[src/rtl/spi_frame_sched_pkg.sv]
// rtl/spi_frame_sched_pkg.sv - shared types, constants and frame builder for spi_frame_sched
package spi_frame_sched_pkg;

    typedef enum logic [2:0] {
        ST_IDLE  = 3'd0,
        ST_START = 3'd1,
        ST_SEND  = 3'd2,
        ST_END   = 3'd3,
        ST_GAP   = 3'd4
    } state_t;

    localparam logic [7:0] TYPE_FREQ  = 8'h01;
    localparam logic [7:0] TYPE_PHASE = 8'h02;
    localparam int         FRAME_LEN  = 7;

    typedef logic [FRAME_LEN-1:0][7:0] frame_t;

    // Element 0 is the first byte on the wire; payload goes out MSB first.
    function automatic frame_t build_frame(input logic [7:0] hdr, input logic [7:0] typ,
                                           input logic [31:0] pl);
        frame_t f;
        f[0] = hdr;
        f[1] = typ;
        f[2] = pl[31:24];
        f[3] = pl[23:16];
        f[4] = pl[15:8];
        f[5] = pl[7:0];
        f[6] = typ ^ pl[31:24] ^ pl[23:16] ^ pl[15:8] ^ pl[7:0];
        return f;
    endfunction

endpackage

[src/rtl/sched_rr_arb2.sv]
// rtl/sched_rr_arb2.sv - two-requester round-robin arbiter, requester 0 favoured after reset
module sched_rr_arb2 (
    input  logic clk_i,
    input  logic rst_ni,
    input  logic req0_i,
    input  logic req1_i,
    input  logic adv_i,
    output logic gnt0_o,
    output logic gnt1_o
);

    // last_q = 1 means requester 1 was granted last, so requester 0 has priority.
    logic last_q;

    assign gnt0_o = req0_i & (~req1_i | last_q);
    assign gnt1_o = req1_i & (~req0_i | ~last_q);

    always_ff @(posedge clk_i or negedge rst_ni) begin
        if (!rst_ni) begin
            last_q <= 1'b1;
        end else if (adv_i && (gnt0_o || gnt1_o)) begin
            last_q <= gnt1_o;
        end
    end

endmodule

[src/rtl/spi_frame_sched.sv]
// rtl/spi_frame_sched.sv - captures measurement results and serialises them as 7-byte SPI frames
module spi_frame_sched
    import spi_frame_sched_pkg::*;
#(
    parameter logic [7:0]  HEADER       = 8'hA5,
    parameter int unsigned GAP_CYCLES   = 100,
    parameter int unsigned DONE_TIMEOUT = 100000
) (
    input  logic        sys_clk,
    input  logic        rst_n,
    input  logic        measurement_end_flag,
    input  logic [31:0] fx,
    input  logic        phase_end_flag,
    input  logic [15:0] high_times,
    input  logic [15:0] all_times,
    input  logic        send_done,
    output logic        spi_start,
    output logic        spi_end,
    output logic [7:0]  data_send,
    output logic        busy,
    output logic [15:0] frames_sent,
    output logic [7:0]  drop_cnt,
    output logic        timeout_err
);

    localparam logic [31:0] TO_LAST  = DONE_TIMEOUT - 1;
    localparam logic [31:0] GAP_LAST = (GAP_CYCLES == 0) ? 32'd0 : GAP_CYCLES - 1;

    state_t      state_q, state_d;
    logic [2:0]  idx_q, idx_d;
    logic [31:0] wait_q, wait_d;
    logic [31:0] gap_q, gap_d;
    logic        abort_q, abort_d;
    logic [7:0]  data_q, data_d;
    frame_t      frame_q;
    logic        freq_pend_q, phase_pend_q;
    logic [31:0] freq_pl_q, phase_pl_q;
    logic [15:0] frames_q;
    logic [7:0]  drop_q;
    logic        tmo_err_q;
    logic        load, cnt_inc, tmo_hit;
    logic        gnt_freq, gnt_phase;
    logic        drop_freq, drop_phase;
    logic [8:0]  drop_sum;

    sched_rr_arb2 u_arb (
        .clk_i  (sys_clk),
        .rst_ni (rst_n),
        .req0_i (freq_pend_q),
        .req1_i (phase_pend_q),
        .adv_i  (state_q == ST_IDLE),
        .gnt0_o (gnt_freq),
        .gnt1_o (gnt_phase)
    );

    always_comb begin
        state_d = state_q;
        idx_d   = idx_q;
        wait_d  = wait_q;
        gap_d   = gap_q;
        abort_d = abort_q;
        data_d  = data_q;
        load    = 1'b0;
        cnt_inc = 1'b0;
        tmo_hit = 1'b0;
        case (state_q)
            ST_IDLE: begin
                if (gnt_freq || gnt_phase) begin
                    load    = 1'b1;
                    data_d  = HEADER;
                    state_d = ST_START;
                end
            end
            ST_START: begin
                idx_d   = 3'd0;
                wait_d  = 32'd0;
                abort_d = 1'b0;
                state_d = ST_SEND;
            end
            ST_SEND: begin
                if (send_done) begin
                    wait_d = 32'd0;
                    if (idx_q == 3'(FRAME_LEN - 1)) begin
                        state_d = ST_END;
                    end else begin
                        idx_d  = idx_q + 3'd1;
                        data_d = frame_q[idx_q + 3'd1];
                    end
                end else if (wait_q >= TO_LAST) begin
                    abort_d = 1'b1;
                    tmo_hit = 1'b1;
                    state_d = ST_END;
                end else begin
                    wait_d = wait_q + 32'd1;
                end
            end
            ST_END: begin
                cnt_inc = ~abort_q;
                gap_d   = 32'd0;
                state_d = ST_GAP;
            end
            ST_GAP: begin
                if (gap_q >= GAP_LAST) begin
                    state_d = ST_IDLE;
                end else begin
                    gap_d = gap_q + 32'd1;
                end
            end
            default: state_d = ST_IDLE;
        endcase
    end

    // A flag landing on the grant cycle replaces data already being framed, so nothing is lost.
    assign drop_freq  = measurement_end_flag & freq_pend_q & ~(load & gnt_freq);
    assign drop_phase = phase_end_flag & phase_pend_q & ~(load & gnt_phase);
    assign drop_sum   = {1'b0, drop_q} + {8'd0, drop_freq} + {8'd0, drop_phase};

    always_ff @(posedge sys_clk or negedge rst_n) begin
        if (!rst_n) begin
            state_q      <= ST_IDLE;
            idx_q        <= 3'd0;
            wait_q       <= 32'd0;
            gap_q        <= 32'd0;
            abort_q      <= 1'b0;
            data_q       <= 8'h00;
            frame_q      <= '0;
            freq_pend_q  <= 1'b0;
            phase_pend_q <= 1'b0;
            freq_pl_q    <= 32'd0;
            phase_pl_q   <= 32'd0;
            frames_q     <= 16'd0;
            drop_q       <= 8'd0;
            tmo_err_q    <= 1'b0;
        end else begin
            state_q <= state_d;
            idx_q   <= idx_d;
            wait_q  <= wait_d;
            gap_q   <= gap_d;
            abort_q <= abort_d;
            data_q  <= data_d;
            if (load) begin
                frame_q <= gnt_freq ? build_frame(HEADER, TYPE_FREQ, freq_pl_q)
                                    : build_frame(HEADER, TYPE_PHASE, phase_pl_q);
            end
            if (measurement_end_flag) begin
                freq_pend_q <= 1'b1;
                freq_pl_q   <= fx;
            end else if (load && gnt_freq) begin
                freq_pend_q <= 1'b0;
            end
            if (phase_end_flag) begin
                phase_pend_q <= 1'b1;
                phase_pl_q   <= {high_times, all_times};
            end else if (load && gnt_phase) begin
                phase_pend_q <= 1'b0;
            end
            drop_q <= drop_sum[8] ? 8'hFF : drop_sum[7:0];
            if (cnt_inc) frames_q <= frames_q + 16'd1;
            if (tmo_hit) tmo_err_q <= 1'b1;
        end
    end

    assign spi_start   = (state_q == ST_START);
    assign spi_end     = (state_q == ST_END);
    assign busy        = (state_q != ST_IDLE);
    assign data_send   = data_q;
    assign frames_sent = frames_q;
    assign drop_cnt    = drop_q;
    assign timeout_err = tmo_err_q;

endmodule
[config.mk]
export PLATFORM = ihp-sg13g2
export DESIGN_NAME = spi_frame_sched
export DESIGN_NICKNAME = d
export VERILOG_FILES = /design/src/rtl/spi_frame_sched_pkg.sv /design/src/rtl/sched_rr_arb2.sv /design/src/rtl/spi_frame_sched.sv
export SDC_FILE = /design/constraint.sdc
export NUM_CORES = 1
export LEC_CHECK = 0
export ABC_CLOCK_PERIOD_IN_PS = 2490
export BUFFER_PORTS_ARGS = -buffer_cell sg13g2_buf_2
export CORE_MARGIN = 17
export CORE_UTILIZATION = 63
export CTS_CLUSTER_DIAMETER = 150
export CTS_CLUSTER_SIZE = 7
export DETAILED_ROUTE_END_ITERATION = 10
export PLACE_DENSITY = 0.88
export SYNTH_ARGS = -nofsm -noshare
export SYNTH_HDL_FRONTEND = slang
export SYNTH_SLANG_ARGS = --single-unit
[constraint.sdc]
create_clock -name sys_clk -period 2.49 [get_ports sys_clk]
set_input_delay 0.498 -clock sys_clk [delete_from_list [all_inputs] [get_ports sys_clk]]
set_output_delay 0.498 -clock sys_clk [all_outputs]
set_load 0.01 [all_outputs]
# [Word level (Yosys, flattened, before mapping)]
# Index checks and enable logic that the tools add are counted.
# Widths: inputs -> output; s select.
[totals] reg_bits=227 in_bits=69 output_inout_bits=36 word_cells=121
[classes] add_sub_neg=6 n_lt_le_gt_ge=3 n_eq_ne=15 muxes=35 n_bitwise=24 n_reduce_logical=17
[ops] operator="$pmux 32 s2" n=2
[ops] operator="$mux 32" n=3
[ops] operator="$add 32x1->32 const B" n=2
[ops] operator="$mux 56" n=1
[ops] operator="$xor 8x8->8" n=6
[ops] operator="$mux 8" n=5
[ops] operator="$ge 32x17->1 const B" n=1
[ops] operator="$ge 32x7->1 const B" n=1
[ops] operator="$bmux 8 s3" n=1
[ops] operator="$mux 3" n=7
[ops] operator="$add 16x1->16 const B" n=1
[ops] operator="$pmux 8 s2" n=1
[ops] operator="$pmux 3 s5" n=1
[ops] operator="$ne 2x2->1 const B" n=7
[ops] operator="$mux 1" n=12
[ops] operator="$reduce_bool 2->1" n=5
[ops] operator="$add 8x1->9" n=1
[ops] operator="$add 9x1->9" n=1
[ops] operator="$ne 3x3->1 const B" n=3
[ops] operator="$and 1x1->1" n=8
[ops] operator="$not 1->1" n=8
[ops] operator="$reduce_and 4->1" n=2
[ops] operator="$eq 3x2->1 const B" n=2
[ops] operator="$eq 3x3->1 const B" n=2
[ops] operator="12 further kinds" n=17

# [Longest topological paths before layout]
# Gate-level depths: netlist of the first run.
[depth] ltp_word=12 depth_mapped=10 depth_no_buf=7

# [Cells and area by module]
# From an unflattened synthesis of the first run, not the netlist that was laid out.
[hier_totals] cells_unflattened=931 hier_area_um2=18230.5
[by_module_without_submodules] mod="spi_frame_sched" instances=1 cells_per_inst=923 area_each_um2=18121.6 seq_area_each_um2=10434.6
[by_module_without_submodules] mod="sched_rr_arb2" instances=1 cells_per_inst=8 area_each_um2=108.9 seq_area_each_um2=49.0

# [Least setup slack after synthesis of the first run]
# OpenSTA, ideal clock, no wires.
[synth_path] kind="input port to flip-flop" startpoint="input port measurement_end_flag" endpoint="register drop_q[6] (netlist: drop_cnt[6])" setup_time_ns=0.122 t_arrival_ns=1.423 required_time_ns=2.368 path_slack_ns=0.945 path_stages=8 n_path_buf=2 path_cell_list="buf_1 -> and4_1 -> a21oi_1 -> a21oi_2 -> nand3_1 -> buf_2 -> nor3_1 -> mux2_1"
[synth_between] elab_chain_len=5
[synth_lines] element="start, declared" line="spi_frame_sched.sv:11" rtl="input logic measurement_end_flag,"
[synth_lines] element="$and 1x1->1 (2 in a row)" line="spi_frame_sched.sv:114" rtl="assign drop_freq = measurement_end_flag & freq_pend_q & ~(load & gnt_freq);"
[synth_lines] element="$add 8x1->9" line="spi_frame_sched.sv:116" rtl="assign drop_sum = {1'b0, drop_q} + {8'd0, drop_freq} + {8'd0, drop_phase};"
[synth_lines] element="$add 9x1->9" line="spi_frame_sched.sv:116"
[synth_lines] element="$mux 8" line="spi_frame_sched.sv:157" rtl="drop_q <= drop_sum[8] ? 8'hFF : drop_sum[7:0];"
[synth_lines] element="end signal, assigned" line="spi_frame_sched.sv:157"
[synth_lines] element="end, declared" line="spi_frame_sched.sv:39" rtl="logic [7:0] drop_q;"
# Every way passes these cells.
# A chain may end at the register's enable or synchronous reset.

# [Worst setup path in the final report of the first run]
[layout_path] startpoint="register state_q[1]" endpoint="output port spi_end"
[layout_between] elab_chain_len=1
[layout_lines] element="start, declared" line="spi_frame_sched.sv:29" rtl="state_t state_q, state_d;"
[layout_lines] element="start signal, assigned" line="spi_frame_sched.sv:135" rtl="state_q <= state_d;"
[layout_lines] element="$eq 3x2->1" line="spi_frame_sched.sv:164" rtl="assign spi_end = (state_q == ST_END);"
[layout_lines] element="end, declared" line="spi_frame_sched.sv:18" rtl="output logic spi_end,"
# Every way passes these cells.

==> results.py, run 1 <==
metrics = {
    "sta": {
        "finalCriticalPeriod_ns": 1.70,
        "fin_skew_ns": 0.00783,
        "slew_viol_final": 0,
        "slew_headroom": 0.841,
        "grt_setup_unrepaired": "no",
        "worst_slack_ns": 0.791,
        "drv_fanout": 0,
        "setup_viol": 0,
        "min_period_over_period": 0.682,
        "tns_ns": 0,
        "tightest_slew_ns": 0.398,
        "hold_violations": 0,
        "fmax_mhz": 589,
    },
    "cts": {
        "cts_max_path_buffers": 3,
        "ctsHtreeMaxLevel": 3,
        "cts_root_buf": "buf_8",
        "cts_tree": "done",
        "cts_made_buffers": 40,
        "postCtsHoldBufs": 0,
        "clock_latency_ns": 0.28,
        "cts_sinks": 214,
        "ctsResizeCount": 0,
        "clk_pin_slew_ns": 0.02,
        "post-cts-setup-buffers": 0,
    },
    "placement": {
        "pre_cts_ws_ns": 0.857,
        "port_buffers": 104,
        "place_hpwl_um": 23000,
        "gp_congestion": 0.525,
    },
    "logic_synthesis": {
        "netlist_instances": 906,
        "syn-cell-area_um2": 17600,
        "yosysSeqAreaShare": 0.595,
        "synth-main-ff-cell": "dfrbpq_1",
        "avgSynthCellArea_um2": 19.4,
        "syn_nets": 975,
        "yosysWarnings": 1,
        "ys_ff_latch": 214,
        "synth_cell_types": 38,
        "synth_top_area_share": 0.595,
        "synth_top_cell_by_area": "dfrbpq_1",
        "ys_top_cells_by_area": "dfrbpq_1 60%, mux2_1 5.9%, xnor2_1 5.4%, o21ai_1 4.5%, nand2_1 3.3%",
    },
    "detailed_routing": {
        "metal2_length_um": 17300,
        "postRouteAntennaNets": 0,
        "dr.pass1.iters": 5,
        "wl_metal4_um": 1290,
        "via_count": 7019,
        "avgViaCountPerCell": 6.45,
        "post_drt_wl_per_cell_um": 29.4,
        "wirelength_um": 31900,
        "drc": 0,
        "drt_iter0_markers": 517,
        "metal3_length_um": 13400,
    },
    "die": {
        "dieArea_um2": 40500,
        "die_width_um": 201,
        "core-area_um2": 27100,
        "io_pins": 105,
        "die_h_um": 201,
        "tapCellCount": 0,
        "rows": 43,
        "start_util": 0.651,
    },
    "global_routing": {
        "grt_max_degree": 9,
        "antenna_found_initial": 0,
        "overflow": 0,
        "grt_use_total": 0.106,
        "grt_pass1_wl_um": 49700,
        "grt_pass1_vias": 7294,
    },
    "flow_run": {
        "max-cap-violations": 0,
    },
    "layout": {
        "diodes": 0,
        "area_growth_pct": 16.0,
        "nFillCells": 1004,
        "register_area_um2": 10500,
        "nNetsFinal": 1157,
        "multi_input_comb_area_um2": 6400,
        "drive_above_1_share": 0.150,
    },
    "worst_setup_path": {
        "arrival_ns": 1.20,
        "crit_path_start_kind": "flop",
        "end_kind": "output port",
        "cp_num_buf_inv": 3,
        "worst-path-max-fanout": 8,
        "slowest_delay_ns": 0.26,
        "crit_family": "buffers and inverters",
        "required_ns": 1.99,
        "path_cells": "nand3b_1 > buf_1 > inv_1 > buf_2",
        "cp_slowest_cell": "dfrbpq_1",
        "critical_path_class": "reg -> out",
    },
    "power_and_ir_drop": {
        "power_leakage_nw": 590,
        "peakVddDrop_mv": 8.38,
        "p_per_area_nw_per_um2": 561,
        "power_mw": 11.5,
    },
    "min_path": {
        "min_path_type": "reg -> reg",
    },
    "status": {
        "status": "finished clean",
    },
}
where the power goes:
part	internal, mW	switching (mW)
clock	2.16	1.01
sequential	5.59	0.358
combinational	0.932	1.41
total	8.67	2.78
cell usage after synthesis, drive strengths merged (16+ instances only):
master and number:
nor2 48, inv 54, and2 60, mux2 58
xnor2 66, o21ai 88, xor2 19, nand3 16
nand2 81, dfrbpq 214, nor3 17, a22oi 36
a21oi 32, buf 50, nor4 17
path summary, 6_finish.rpt:
| path | startpoint | to | slack, ns | cells after the start |
|---|---|---|---|---|
| hold / removal | gap_q[16]$_DFFE_PN0P_ | gap_q[16]$_DFFE_PN0P_ | 0.27 | 1 |
| setup / recovery | state_q[1]$_DFFE_PN0P_ | spi_end | 0.79 | 4 |
| min in group asynchronous | rst_n | frame_q[21]$_DFFE_PN0P_ | 0.55 | 2 |
| max in group asynchronous | rst_n | frames_sent[15]$_DFFE_PN0P_ | 1.30 | 4 |
| setup reg to reg | wait_q[2]$_DFFE_PN0P_ | wait_q[16]$_DFFE_PN0P_ | 0.84 | 8 |
| hold reg to reg | gap_q[16]$_DFFE_PN0P_ | gap_q[16]$_DFFE_PN0P_ | 0.27 | 1 |
through the flow:
stage / util / area (um^2) / hold slack, ns / cells
floorplan: - / 17600 / 0.252 / 906
global placement: 0.693 / 18800 / 0.262 / 1046
detailed placement: 0.693 / 18800 / 0.264 / 1046
CTS: 0.755 / 20400 / 0.272 / 1088
global route: 0.755 / 20400 / 0.277 / 1088
finish: 0.755 / 20400 / 0.270 / 1088
sequential cells by signal, indices dropped and copies added, names as in the netlist:
register	flops
timeout_err	1
wait_q	32
freq_pend_q	1
state_q	3
phase_pend_q	1
freq_pl_q	32
u_arb.last_q	1
gap_q	32
data_send	8
idx_q	3
frame_q	43
frames_sent	16
abort_q	1
phase_pl_q	32
drop_cnt	8
cell families (layout without fill, tap and decap cells):
family | count (synthesis) | in the layout | synth area share
buffers and inverters | 104 | 286 | 0.0417
flip-flops | 214 | 214 | 0.595
multiplexers | 58 | 58 | 0.0598
AO/OA/AOI/OAI | 170 | 170 | 0.0955
AND/OR/NAND/NOR | 275 | 275 | 0.138
XOR/XNOR | 85 | 85 | 0.0700
layout make-up:
| cell class | count | area share |
|---|---|---|
| inverters | 54 | 0.0145 |
| flip-flops and latches | 214 | 0.513 |
| clock buffers | 42 | 0.0826 |
| repair buffers | 190 | 0.0768 |
| multi-input cells | 588 | 0.313 |
cells in the final DEF (no fill, tap or decap), drive strengths merged, types with 5 or more instances in the layout:
cell type	n
buf	232
dfrbpq	214
o21ai	88
nand2	81
xnor2	66
and2	60
mux2	58
inv	54
nor2	48
a22oi	36
a21oi	32
xor2	19
nor3	17
nor4	17
nand3	16
a21o	9
nand4	8
nand2b	7
a221oi	5
nor2b	5
metal layers:
layer | track usage | vias to the layer above | share of wire
Metal1 | - | 3612 | -
Metal2 | 0.276 | 3231 | 0.54
Metal3 | 0.156 | 176 | 0.42
Metal4 | 0.00463 | 0 | 0.040
Metal5 | 0 | - | 0
worst reg2reg max path, stage by stage (launching register included):
cell      delay [ns]
dfrbpq_1        0.21
and4_1          0.19
nand2_1         0.09
a221oi_1        0.36
buf_1           0.24
buf_1           0.16
o21ai_1         0.12
or2_1           0.13
nand3_1         0.03
Note: power is estimated with default switching activity, not from simulation.
==> run 2: changes to the inputs <==
--- a/config.mk
+++ b/config.mk
@@ -5,14 +5,14 @@
 export SDC_FILE = /design/constraint.sdc
 export NUM_CORES = 1
 export LEC_CHECK = 0
-export ABC_CLOCK_PERIOD_IN_PS = 2490
+export ABC_CLOCK_PERIOD_IN_PS = 1600
 export BUFFER_PORTS_ARGS = -buffer_cell sg13g2_buf_2
 export CORE_MARGIN = 17
-export CORE_UTILIZATION = 63
+export CORE_UTILIZATION = 58
 export CTS_CLUSTER_DIAMETER = 150
 export CTS_CLUSTER_SIZE = 7
 export DETAILED_ROUTE_END_ITERATION = 10
-export PLACE_DENSITY = 0.88
+export PLACE_DENSITY = 0.82
 export SYNTH_ARGS = -nofsm -noshare
 export SYNTH_HDL_FRONTEND = slang
 export SYNTH_SLANG_ARGS = --single-unit
==> constraint.sdc (replaced) <==
create_clock -name sys_clk -period 1.6 [get_ports sys_clk]
set_input_delay 0.32 -clock sys_clk [delete_from_list [all_inputs] [get_ports sys_clk]]
set_output_delay 0.32 -clock sys_clk [all_outputs]
set_load 0.01 [all_outputs]
==> results.py, run 2 (synthesis gave the netlist of run 1 again) <==
metrics = {
    "global_routing": {
        "grtUsagemetal3": 0.147,
        "grt_max_degree": 9,
        "grtUsagemetal4": 0.00123,
        "antenna_found_initial": 0,
        "overflow": 0,
        "metal2_usage": 0.227,
        "grt_pass1_vias": 7078,
        "grt_use_total": 0.0917,
        "busiest_layer": "Metal2",
        "grt_pass1_wl_um": 46600,
    },
    "sta": {
        "setup_viol": 0,
        "tns_ns": 0,
        "fmax_mhz": 687,
        "hold_violations": 0,
        "finalCriticalPeriod_ns": 1.46,
        "min_period_over_period": 0.910,
        "slew_viol_final": 0,
        "grt_setup_unrepaired": "no",
        "drv_fanout": 0,
        "tightest_slew_ns": 0.352,
        "slew_headroom": 0.859,
        "fin_skew_ns": 0.00822,
    },
    "cts": {
        "clock_latency_ns": 0.29,
        "postCtsHoldBufs": 0,
        "clk_pin_slew_ns": 0.02,
        "cts_tree": "done",
        "cts_sinks": 214,
        "ctsHtreeMaxLevel": 3,
        "cts_max_path_buffers": 3,
        "cts_made_buffers": 40,
        "cts_root_buf": "buf_8",
    },
    "die": {
        "tapCellCount": 0,
        "io_pins": 105,
        "die_width_um": 208,
        "die_h_um": 208,
        "core-area_um2": 29600,
        "start_util": 0.596,
        "dieArea_um2": 43400,
        "rows": 45,
    },
    "flow_run": {
        "max-cap-violations": 0,
    },
    "layout": {
        "largest_register": "frame_q",
        "drive_above_1_share": 0.159,
        "diodes": 0,
        "final_cell_mix": "214 x dfrbpq_1, 113 x buf_2, 90 x buf_1",
        "area_growth_pct": 16.9,
        "largest_reg_flops": 43,
        "final_common_cell": "dfrbpq_1",
        "fin_area_um2": 20600,
        "nNetsFinal": 1173,
    },
    "placement": {
        "port_buffers": 104,
        "gp_congestion": 0.529,
        "place_hpwl_um": 22600,
        "place_area_um2": 18900,
    },
    "worst_setup_path": {
        "end_kind": "output port",
        "r2r-start": "wait_q[2]$_DFFE_PN0P_",
        "critical_path_class": "reg -> out",
        "crit_path_start_kind": "flop",
        "worst-path-max-fanout": 8,
        "startpoint": "state_q[1]$_DFFE_PN0P_",
        "required_ns": 1.28,
        "arrival_ns": 1.14,
    },
    "detailed_routing": {
        "drc": 0,
        "drt_iter0_markers": 412,
        "wirelength_um": 29800,
        "avgViaCountPerCell": 6.24,
        "dr.pass1.iters": 5,
        "postRouteAntennaNets": 0,
        "via_count": 6888,
        "post_drt_wl_per_cell_um": 27.0,
    },
    "min_path": {
        "min_path_type": "in -> reg",
        "hold_start": "all_times[9]",
    },
    "status": {
        "status": "finished clean",
    },
    "power_and_ir_drop": {
        "p_per_area_nw_per_um2": 865,
        "peakVddDrop_mv": 11.1,
        "power_leakage_nw": 723,
    },
}
run 2: cell types whose count changed in the layout (fill, tap and decap cells not counted), sizes merged:
cell and delta:
buf +16
run 2: metrics by stage:
step | total power, mW | cells | hold slack, ns | util | setup slack, ns
after floorplan | 11.7 | 906 | 0.252 | - | 0.233
after global placement | 12.7 | 1059 | 0.262 | 0.639 | 0.115
final | 17.8 | 1104 | 0.193 | 0.697 | 0.144
after CTS | 17.8 | 1102 | 0.174 | 0.696 | 0.0295
after detailed placement | 12.9 | 1060 | 0.265 | 0.639 | 0.101
after global routing | 18.6 | 1104 | 0.171 | 0.697 | 0.0134
run 2: path summary, 6_finish.rpt:
kind / to / slack [ns] / depth (start not counted)
setup / recovery: spi_end / 0.14 / 4
hold / removal: phase_pl_q[9]$_DFFE_PN0P_ / 0.19 / 3
hold reg to reg: gap_q[19]$_DFFE_PN0P_ / 0.27 / 1
max in group asynchronous: phase_pl_q[6]$_DFFE_PN0P_ / 0.69 / 4
min in group asynchronous: freq_pl_q[23]$_DFFE_PN0P_ / 0.40 / 2
setup reg to reg: wait_q[12]$_DFFE_PN0P_ / 0.18 / 6
run 2: cell type report:
type / count / area [um^2]
inverters: 54 / 298
clock buffers: 42 / 1690
fillers: 1261 / 8960
flip-flops and latches: 214 / 10500
repair buffers: 206 / 1730
multi-input cells: 588 / 6400
run 2: worst max-delay path, stage by stage, from the launching register on:
cell,delay [ns]
dfrbpq_1,0.28
nand3b_1,0.19
buf_1,0.18
inv_2,0.10
buf_2,0.11
run 2: layer usage:
| layer | wire, um | part of all wire |
|---|---|---|
| Metal2 | 15800 | 0.53 |
| Metal3 | 13100 | 0.44 |
| Metal4 | 916 | 0.031 |
| Metal5 | 6 | 0.00020 |
run 2: power by group:
part	switching, mW	internal, mW	total (mW)
combinational	2.15	1.50	3.65
sequential	0.537	8.69	9.23
clock	1.58	3.35	4.94
total	4.27	13.5	17.8
run 2: repair_timing:
action / CTS / global route
endpoints found under the setup margin: 0 / 2
resized for setup: 0 / 1
setup buffers: 0 / 2
==> run 3: changes to the inputs <==
==> constraint.sdc (replaced) <==
create_clock -name sys_clk -period 1.6 [get_ports sys_clk]
set_input_delay 0.24 -clock sys_clk [delete_from_list [all_inputs] [get_ports sys_clk]]
set_output_delay 0.24 -clock sys_clk [all_outputs]
set_load 0.01 [all_outputs]
==> results.py, run 3 (synthesis gave the netlist of run 1 again) <==
metrics = {
    "detailed_routing": {
        "wl_metal4_um": 657,
        "drc": 0,
        "avgViaCountPerCell": 6.30,
        "metal2_length_um": 16900,
        "maxUsedRoutingLayer": "Metal5",
        "metal3_length_um": 12800,
        "drt_iter0_markers": 358,
        "wirelength_um": 30300,
        "via_count": 6933,
        "dr.pass1.iters": 4,
        "post_drt_wl_per_cell_um": 27.6,
        "postRouteAntennaNets": 0,
    },
    "layout": {
        "largest_register": "frame_q",
        "drive_above_1_share": 0.160,
        "fin_area_um2": 20600,
        "final_util": 0.696,
        "diodes": 0,
        "area_growth_pct": 16.8,
        "largest_reg_flops": 43,
        "nNetsFinal": 1170,
        "final_cell_mix": "214 x dfrbpq_1, 114 x buf_2, 88 x o21ai_1",
        "final_common_cell": "dfrbpq_1",
        "nFillCells": 1250,
    },
    "die": {
        "core-area_um2": 29600,
        "die_width_um": 208,
        "tapCellCount": 0,
        "die_h_um": 208,
        "dieArea_um2": 43400,
        "rows": 45,
        "start_util": 0.596,
        "io_pins": 105,
    },
    "sta": {
        "holdWs_ns": 0.117,
        "tns_ns": 0,
        "slew_headroom": 0.866,
        "drv_fanout": 0,
        "setup_viol": 0,
        "worst_slack_ns": 0.171,
        "tightest_slew_ns": 0.336,
        "fmax_mhz": 700,
        "finalCriticalPeriod_ns": 1.43,
        "slew_viol_final": 0,
        "fin_skew_ns": 0.00880,
        "hold_violations": 0,
        "min_period_over_period": 0.893,
        "grt_setup_unrepaired": "no",
    },
    "power_and_ir_drop": {
        "peakVddDrop_mv": 19.1,
        "p_per_area_nw_per_um2": 866,
        "power_leakage_nw": 724,
    },
    "global_routing": {
        "grt_use_total": 0.0936,
        "grt_pass1_vias": 7135,
        "overflow": 0,
        "grt_pass1_wl_um": 47600,
        "antenna_found_initial": 0,
        "grt_max_degree": 9,
    },
    "cts": {
        "cts_max_path_buffers": 3,
        "cts_tree": "done",
        "ctsHtreeMaxLevel": 3,
        "cts_root_buf": "buf_8",
        "clk_pin_slew_ns": 0.02,
        "cts_sinks": 214,
        "ctsResizeCount": 0,
        "cts_made_buffers": 40,
        "clock_latency_ns": 0.29,
        "postCtsHoldBufs": 0,
        "post-cts-setup-buffers": 0,
    },
    "worst_setup_path": {
        "worst-path-max-fanout": 8,
        "critical_path_class": "reg -> reg",
        "crit_path_start_kind": "flop",
        "arrival_ns": 1.60,
        "end_kind": "flop",
        "required_ns": 1.77,
    },
    "placement": {
        "port_buffers": 104,
        "place_area_um2": 18900,
        "gp_congestion": 0.528,
        "pre_cts_ws_ns": 0.204,
        "place_hpwl_um": 23200,
    },
    "status": {
        "status": "finished clean",
    },
    "flow_run": {
        "max-cap-violations": 0,
    },
    "min_path": {
        "min_path_type": "in -> reg",
    },
}
run 3: changes by cell type in the layout (fill, tap and decap cells not counted):
| cell | before | now |
|---|---|---|
| buf_1 | 90 | 86 |
| buf_2 | 113 | 114 |
| buf_4 | 2 | 3 |
| buf_8 | 11 | 10 |
run 3: where the power goes:
part	total (mW)	switching [mW]	internal (mW)
clock network	4.93	1.57	3.35
registers	9.23	0.533	8.69
logic	3.67	2.16	1.51
total	17.8	4.26	13.6
run 3: worst max-delay path, stage by stage (launching register included):
cell	delay, ns
dfrbpq_1	0.25
nor4_1	0.18
nand2_1	0.13
nor4_2	0.33
nor2_2	0.15
buf_1	0.16
and2_1	0.11
run 3: through the flow:
step / total power [mW] / std cells
final: 17.8 / 1101
after global routing: 18.6 / 1101
after CTS: 17.9 / 1101
after detailed placement: 12.9 / 1059
after global placement: 12.8 / 1059
after floorplan: 11.7 / 906
run 3: path summary, 6_finish.rpt:
check / from / endpoint / slack [ns] / cells after the start
max in group asynchronous: rst_n / phase_pl_q[17]$_DFFE_PN0P_ / 0.81 / 4
max: state_q[1]$_DFFE_PN0P_ / gap_q[20]$_DFFE_PN0P_ / 0.17 / 6
min: all_times[11] / phase_pl_q[11]$_DFFE_PN0P_ / 0.12 / 3
min reg2reg: gap_q[26]$_DFFE_PN0P_ / gap_q[26]$_DFFE_PN0P_ / 0.27 / 1
min in group asynchronous: rst_n / data_send[3]$_DFFE_PN0P_ / 0.33 / 2
max reg2reg: state_q[1]$_DFFE_PN0P_ / gap_q[20]$_DFFE_PN0P_ / 0.17 / 6
run 3: routing by layer:
metal / up-vias / track usage
Metal3: 123 / 0.143
Metal4: 2 / 0
Metal5: - / 0
Metal2: 3160 / 0.242
Metal1: 3648 / -
run 3: area by class of cell:
class | count | area, um^2 | share of cell area
Timing Repair Buffer | 203 | 1700 | 0.0827
Sequential cell | 214 | 10500 | 0.510
Inverter | 54 | 298 | 0.0145
Multi-Input combinational cell | 588 | 6400 | 0.311
Clock buffer | 42 | 1690 | 0.0820
